File: config.mk
export PLATFORM = asap7
export DESIGN_NAME = fop_minterm_scan
export DESIGN_NICKNAME = d
export VERILOG_FILES = /design/src/rtl/fop_pkg.sv /design/src/rtl/fop_higher_any.sv /design/src/rtl/fop_minterm_scan.sv
export SDC_FILE = /design/constraint.sdc
export NUM_CORES = 1
export LEC_CHECK = 0
export BUFFER_PORTS_ARGS = -buffer_cell BUFx2_ASAP7_75t_R
export CORE_UTILIZATION = 58
export CORNER = WC
export CTS_CLUSTER_DIAMETER = 5
export DETAILED_ROUTE_END_ITERATION = 8
export GPL_ROUTABILITY_DRIVEN = 0
export HOLD_SLACK_MARGIN = 5.0
export PLACE_DENSITY = 0.82
export SYNTH_ARGS = -nofsm -noshare
export SYNTH_HDL_FRONTEND = slang
export SYNTH_SLANG_ARGS = --single-unit
File: constraint.sdc
# times in ps, capacitances in fF
create_clock -name clk -period 650 [get_ports clk]
set_clock_uncertainty 20 [all_clocks]
set_input_delay 65 -clock clk [delete_from_list [all_inputs] [get_ports clk]]
set_output_delay 65 -clock clk [all_outputs]
set_load 5 [all_outputs]
File: src/rtl/fop_pkg.sv
// fop_pkg: shared state encoding and default evaluator width for the fop blocks
//   FOP_N   : default evaluator input width
//   state_t : scanner FSM state encoding
package fop_pkg;
    localparam int FOP_N = 4;
    typedef enum logic [1:0] {
        IDLE = 2'd0,
        SCAN = 2'd1,
        EMIT = 2'd2,
        DONE = 2'd3
    } state_t;
endpackage

File: src/rtl/fop_higher_any.sv
// fop_higher_any: flags whether any truth-table bit strictly above ptr is set
//   tt  : truth table, bit k = f(k)
//   ptr : current index
//   any : 1 when some tt[k] with k > ptr is set
module fop_higher_any #(
    parameter int N = fop_pkg::FOP_N
) (
    input  logic [(1<<N)-1:0] tt,
    input  logic [N-1:0]      ptr,
    output logic              any
);
    logic [(1<<N)-1:0] sh;
    assign sh  = tt >> ptr;
    assign any = |sh[(1<<N)-1:1];
endmodule

File: src/rtl/fop_minterm_scan.sv
// fop_minterm_scan: sweeps an external evaluator, records its truth table and streams the true minterms
//   clk, rst_n          : clock, async active-low reset
//   start               : one-cycle request, honoured in IDLE only
//   probe / probe_out   : code driven to the evaluator and its combinational response
//   m_valid/m_ready     : minterm stream handshake, m_data index, m_last on highest true minterm
//   truth_table, count  : recorded function and number of true minterms
//   busy, done          : activity flag and one-cycle completion pulse
module fop_minterm_scan #(
    parameter int N = fop_pkg::FOP_N
) (
    input  logic              clk,
    input  logic              rst_n,
    input  logic              start,
    output logic [N-1:0]      probe,
    input  logic              probe_out,
    output logic              m_valid,
    input  logic              m_ready,
    output logic [N-1:0]      m_data,
    output logic              m_last,
    output logic [(1<<N)-1:0] truth_table,
    output logic [N:0]        count,
    output logic              busy,
    output logic              done
);
    import fop_pkg::*;
    localparam logic [N-1:0] TOP = {N{1'b1}};
    state_t       state, state_nx;
    logic [N-1:0] ptr;
    logic         higher, adv;
    fop_higher_any #(.N(N)) u_higher (
        .tt (truth_table),
        .ptr(ptr),
        .any(higher)
    );
    assign m_valid = (state == EMIT) && truth_table[ptr];
    assign m_data  = ptr;
    assign m_last  = m_valid && !higher;
    assign busy    = state != IDLE;
    assign done    = state == DONE;
    // empty slots are skipped at one per cycle; a true slot waits for the consumer
    assign adv     = !m_valid || m_ready;
    always_comb begin
        state_nx = state == IDLE ? (start ? SCAN : IDLE)
                 : state == SCAN ? (probe == TOP ? EMIT : SCAN)
                 : state == EMIT ? ((adv && ptr == TOP) ? DONE : EMIT)
                 : IDLE;
    end
    always_ff @(posedge clk or negedge rst_n) begin
        if (!rst_n) begin
            state       <= IDLE;
            probe       <= '0;
            truth_table <= '0;
            count       <= '0;
            ptr         <= '0;
        end else begin
            state <= state_nx;
            if (state == IDLE && start) begin
                probe       <= '0;
                truth_table <= '0;
                count       <= '0;
            end
            if (state == SCAN) begin
                truth_table[probe] <= probe_out;
                count              <= count + (N+1)'(probe_out);
                if (probe == TOP) ptr <= '0;
                else probe <= probe + 1'b1;
            end
            if (state == EMIT && adv) ptr <= ptr + 1'b1;
        end
    end
endmodule

==> results of run 1 <==
==> flip-flops by register name (all words and copies together), names as in the netlist <==
register / flops
count: 5
m_data: 4
truth_table: 16
state: 2
probe: 4
==> cell usage in the layout (no fill, tap or decap), types with 3 or more instances in the layout <==
master       Yosys  final
AO21x1          38     38
AOI211x1         4      4
OAI21x1          5      5
AO211x2          4      4
NAND2x1         11     11
BUFx2            6     50
OR2x2            6      6
OR3x1            5      5
AND2x2          35     35
OA211x2          7      7
INVx1           31     30
NOR2x1          17     17
AND3x1          10     10
NOR3x1          11     11
OA22x2           3      3
OA21x2          11     11
TIEHIx1          1     31
DFFASRHQNx1     31     31
INVx2            3      4
==> through the flow <==
stage / instances / setup WS, ps / hold WS (ps) / power (mW) / util, %
6_report: 385 / 20.6 / 23.2 / 0.345 / 71.1
5_1_grt: 385 / 5.09 / 26.7 / 0.359 / 71.1
4_1_cts: 384 / 7.01 / 24.8 / 0.345 / 71.0
3_5_place_dp: 371 / 65.1 / 72.4 / 0.313 / 68.9
3_3_place_gp: 371 / 69.3 / 71.9 / 0.310 / 68.9
2_1_floorplan: 289 / 115 / 16.8 / 0.281 / -
==> where the power goes <==
group / leakage [nW] / internal (mW) / switching (mW) / total [mW]
clock: 12.3 / 0.0153 / 0.0143 / 0.0296
sequential: 65.3 / 0.0648 / 0.0279 / 0.0928
combinational: 346 / 0.105 / 0.117 / 0.223
==> final timing paths <==
path,to,slack (ps),cells after the start
worst max register to register,state[0],177,7
worst max-delay path,m_last,21,8
max in group asynchronous,truth_table[12],534,2
worst min-delay path,count[1],23,2
min in group clk,truth_table[9],35,2
worst min register to register,probe[0],74,1
==> worst reg2reg max path, stage by stage, from the launching register on <==
cell and delay, ps:
DFFASRHQNx1 109, BUFx2 59, AND2x2 42, OA211x2 58, AO211x2 40, OAI22x1 41, NOR2x1 50, OAI21x1 29
==> synthesized netlist by cell type <==
master       count  share of area [%]
OR4x2            1               0.35
OR2x2            6                1.6
AOI211x1         4                2.1
DFFASRHQNx1     31                 35
AND3x1          10                2.6
AND4x2           1               0.35
AOI21x1          1               0.35
AO211x2          4                2.8
INVx2            3               0.52
BUFx4f           1               0.35
AO21x1          38                 10
OA211x2          7                2.4
AO221x1          1               0.44
OAI22x1          2               0.87
NAND2x1         11                2.9
AND2x2          35                9.2
AND4x1           2               0.61
OR3x1            5                1.3
INVx4            1               0.26
BUFx6f           5                2.2
INVx1           31                4.1
TIEHIx1          1               0.13
NOR2x1          17                4.5
NOR3x1          11                5.3
AO32x1           2               0.70
OAI21x1          5                1.7
OA22x2           3                1.3
XNOR2x2          2               0.96
OA21x2          11                3.4
BUFx5            1               0.35
BUFx2            6                1.3
==> cells by family after synthesis <==
family	Yosys count
AO/OA/AOI/OAI	78
XOR/XNOR	2
flip-flops	31
other	1
AND/OR/NAND/NOR	99
buffers and inverters	48
==> final cells by class <==
cell class | instances | area share, %
tie | 31 | 3.46
sequential | 31 | 30.0
clock buffer | 8 | 2.01
timing repair buffer | 47 | 9.00
inverter | 35 | 4.17
tap | 54 | 4.02
multi-input combinational | 179 | 47.4
==> layer usage <==
metal	global-route usage [%]	wire length, µm	vias to the layer above
M6	0	0	0
M4	2.65	52	20
M3	18.7	321	133
M7	0	0	-
M5	2.33	18	0
M1	-	-	976
M2	18.9	230	1333
==> timing repair <==
action / 4_1_cts / 5_1_grt
resized for setup: 1 / 0
gates cloned: 0 / 0
hold buffers: 1 / 0
endpoints found under the hold margin: 26 / 0
setup buffers: 4 / 1
endpoints found under the setup margin: 1 / 1
==> flow_summary.toml, run 1 <==
[synth]
syn_inst = 259
synth-seq-cells = 31
syn-mean-instance-area_um2 = 0.129
synth-compound-area-share_pct = 26.1
synthXorXnorAreaFrac_pct = 0.961
synth.cell_area_um2 = 33.4
synth-seq-area-share_pct = 35.2
yosys_warnings = 1
synth_simple_gate_area_share_pct = 28.6
synthAdderAreaFrac_pct = 0
synth_comb_area_leader = "simple AND/OR/NAND/NOR gates"
ys_types = 31

[worst_setup_path]
setup.worst_path.start = "m_data[0]"
cpMaxStageDelayCell = "DFFASRHQNx1"
path_cells = "BUFx2, AND2x2, AO21x1, AO32x1, AO32x1, OA211x2, OA211x2, BUFx2"
path_buf_inv = 2
worstPathRequired_ps = 565
crit_family = "compound AO/OA/AOI/OAI gates"
path_max_fanout = 4
path_class = "flip-flop to primary output"
cp-end-kind = "primary output"
rr_startpoint = "m_data[1]"
setup.worst_path.start_class = "flip-flop"
arrival_ps = 544
slowest_delay_ps = 123

[sta]
rsz0062_at_grt = "no"
fin_crit_sh_pct = 96.8
max_freq_mhz = 1590
fin_setup_tns_ps = 0
relSlewSlack_pct = 35.3
slew_viol_final = 0
tightest_slew_ps = 207
period_needed_ps = 629
finalSetupViolations = 0
hold_viol = 0

[cts]
cts_max_level = 2
cts_buffers = 5
clock-sinks = 31
clock_path_buffers = 2
cts_tree = "done"
path_clk_slew_ps = 44
clk_latency_ps = 74
clock-root-buffer = "BUFx2"

[finish]
antennaDiodeCount = 0
multiInputGateArea_um2 = 18.6
seq_area_um2 = 11.8
n_fill_cell = 311
drive_above_1_share_pct = 39.3
fin_nets = 335
layout-area-overhead-vs-synth_pct = 17.4
final_area_um2 = 39.2

[die]
start_util_pct = 60.6
die_x_um = 9.59
die_y_um = 9.59
io_pins = 38
dieArea_um2 = 91.9
placementRows = 27
core_um2 = 55.1

[place]
place_area_um2 = 38.0
dp_hpwl_um = 482
port_buffers = 37

[routing]
drcViolationCount = 0
dr.pass1.iters = 3
antenna_left = 0
drtIter0Drc = 48
routed_wl_um = 622
wl_per_cell_um = 1.62
avgViaCountPerCell = 6.39
via_count = 2462

[global_route]
grt_pass1_vias = 2266
grt_usage_pct = 8.77
grt_max_degree = 32
grt_pass1_wl_um = 1030
overflow = 0

[worst_hold_path]
hp-class = "input port to async pin"

[pwr]
ir_drop_uv = 1910
p_leak_nw = 424
power.density_nw_per_um2 = 8810

[outcome]
status = "finished clean"

[job]
drv_cap = 0
No activity file was read; power rests on OpenSTA's default activity.
==> run 2: changes to the inputs <==
--- a/config.mk
+++ b/config.mk
@@ -6,6 +6,7 @@
 export NUM_CORES = 1
 export LEC_CHECK = 0
 export BUFFER_PORTS_ARGS = -buffer_cell BUFx2_ASAP7_75t_R
+export CORE_ASPECT_RATIO = 1.25
 export CORE_UTILIZATION = 58
 export CORNER = WC
 export CTS_CLUSTER_DIAMETER = 5
==> run 2 against run 1 <==
Effect of this change:
- sequential cell count is the same
- critical path type unchanged
- sequential share of layout area is essentially flat
- non-clock buffer count shrank 3
- die area grew 0.21%
- cell count grew 1.3%
- largest power group unchanged
- wire length grew 2.4%
==> flow_summary.toml, run 2 (same netlist as run 1, synthesis figures left out) <==
[place]
port_buffers = 37
post-place-ws_ps = 88.6
dp_hpwl_um = 482
dp_cells = 378

[finish]
final_util_pct = 69.3
reg_top3 = "truth_table: 16 flops, count: 5 flops"
drive_above_1_share_pct = 38.7
largest-register = "truth_table"
final_common_cell = "BUFx2"
layout-area-overhead-vs-synth_pct = 17.2
layout_common_cells = "BUFx2, AO21x1, AND2x2, DFFASRHQNx1, TIEHIx1"
largest_reg_flops = 16
stdcell_count = 390
antennaDiodeCount = 0
fin_nets = 332

[routing]
wl_per_cell_um = 1.63
via_count = 2511
antenna_left = 0
dr.pass1.iters = 4
drcViolationCount = 0
routed_wl_um = 637
avgViaCountPerCell = 6.44
drtIter0Drc = 39

[worst_setup_path]
path_class = "flip-flop to primary output"
setup.worst_path.start_class = "flip-flop"
worstPathRequired_ps = 565
cp-end-kind = "primary output"
path_cells = "AND2x2, OA211x2, AO21x1, OA21x2, OA21x2, OA211x2, BUFx2"
path_buf_inv = 1
arrival_ps = 553
crit_family = "compound AO/OA/AOI/OAI gates"
cpMaxStageDelayCell = "DFFASRHQNx1"
slowest_delay_ps = 158
path_max_fanout = 9

[sta]
rsz0062_at_grt = "no"
max_freq_mhz = 1570
hold_viol = 0
fin_setup_tns_ps = 0
setup_ws_ps = 12.4
period_needed_ps = 638
relSlewSlack_pct = 34.9
tightest_slew_ps = 208
slew_viol_final = 0
fin_crit_sh_pct = 98.1
finalSetupViolations = 0

[cts]
cts_buffers = 5
clock_path_buffers = 2
clock-sinks = 31
cts_tree = "done"
path_clk_slew_ps = 46
clock-root-buffer = "BUFx2"
cts_max_level = 2
clk_latency_ps = 76

[global_route]
grt_usage_pct = 8.87
overflow = 0
grt_pass1_vias = 2350
grt_max_degree = 32
grt_pass1_wl_um = 1070

[die]
core_um2 = 56.5
die_y_um = 10.5
die_x_um = 8.79
start_util_pct = 59.1
dieArea_um2 = 92.1
placementRows = 31
io_pins = 38

[pwr]
p_leak_nw = 419
power.density_nw_per_um2 = 8740
ir_drop_uv = 1580
power_uw = 342

[job]
drv_cap = 0

[outcome]
status = "finished clean"

[worst_hold_path]
hp-class = "input port to async pin"
## run 2: changes by cell type in the layout (fill, tap and decap cells not counted), sizes merged
cell and change:
BUF -3
## run 2: final cells by class
| class | instances | area (µm²) |
|---|---|---|
| Multi-Input combinational cell | 179 | 18.6 |
| Fill cell | 340 | 17.4 |
| Sequential cell | 31 | 11.8 |
| Timing Repair Buffer | 44 | 3.31 |
| Tap cell | 62 | 1.81 |
| Inverter | 35 | 1.63 |
| Tie cell | 31 | 1.36 |
| Clock buffer | 8 | 0.714 |
## run 2: routing by layer
| metal | share of wire, % | wire [µm] | vias to the layer above | track usage [%] |
|---|---|---|---|---|
| M2 | 35 | 221 | 1399 | 18.0 |
| M6 | 0 | 0 | 0 | 0 |
| M7 | 0 | 0 | - | 0 |
| M5 | 2.7 | 17 | 0 | 2.88 |
| M3 | 55 | 349 | 119 | 19.8 |
| M4 | 7.5 | 48 | 23 | 2.28 |
| M1 | - | - | 970 | - |
## run 2: final timing paths
check                           cells past startpoint      start              end  slack [ps]
min in group clk                                    2  probe_out  truth_table[11]          36
max in group asynchronous                           2      rst_n         probe[0]         535
worst max register to register                      6  m_data[3]         state[0]         166
worst min register to register                      1   probe[0]         probe[0]          71
worst max-delay path                                7  m_data[3]           m_last          12
worst min-delay path                                2      rst_n   truth_table[4]          22
## run 2: what timing repair did
| action | 4_1_cts | 5_1_grt |
|---|---|---|
| setup buffers | 2 | 1 |
| hold endpoints to repair | 25 | 0 |
| endpoints found under the setup margin | 1 | 1 |
| hold buffers | 1 | 0 |
| resized for setup | 2 | 2 |
| pin swaps | 0 | 0 |
## run 2: power breakdown
part           total (mW)  switching, mW  leakage, nW  internal, mW
sequential         0.0925         0.0277         65.3        0.0648
combinational       0.222          0.118          343         0.104
clock              0.0281         0.0147         10.8        0.0135
## run 2: worst register-to-register path, stage delays in order, from the launching register on
cell	delay, ps
DFFASRHQNx1	158
AND2x2	61
OA211x2	57
AO211x2	39
OAI22x1	43
NOR2x1	51
OAI21x1	29
## run 2: per-stage QoR
stage	hold slack, ps	area, µm²
6_report	21.6	39.1
5_1_grt	25.9	39.1
4_1_cts	23.7	39.0
3_5_place_dp	71.8	38.1
3_3_place_gp	70.4	38.1
2_1_floorplan	16.8	34.7
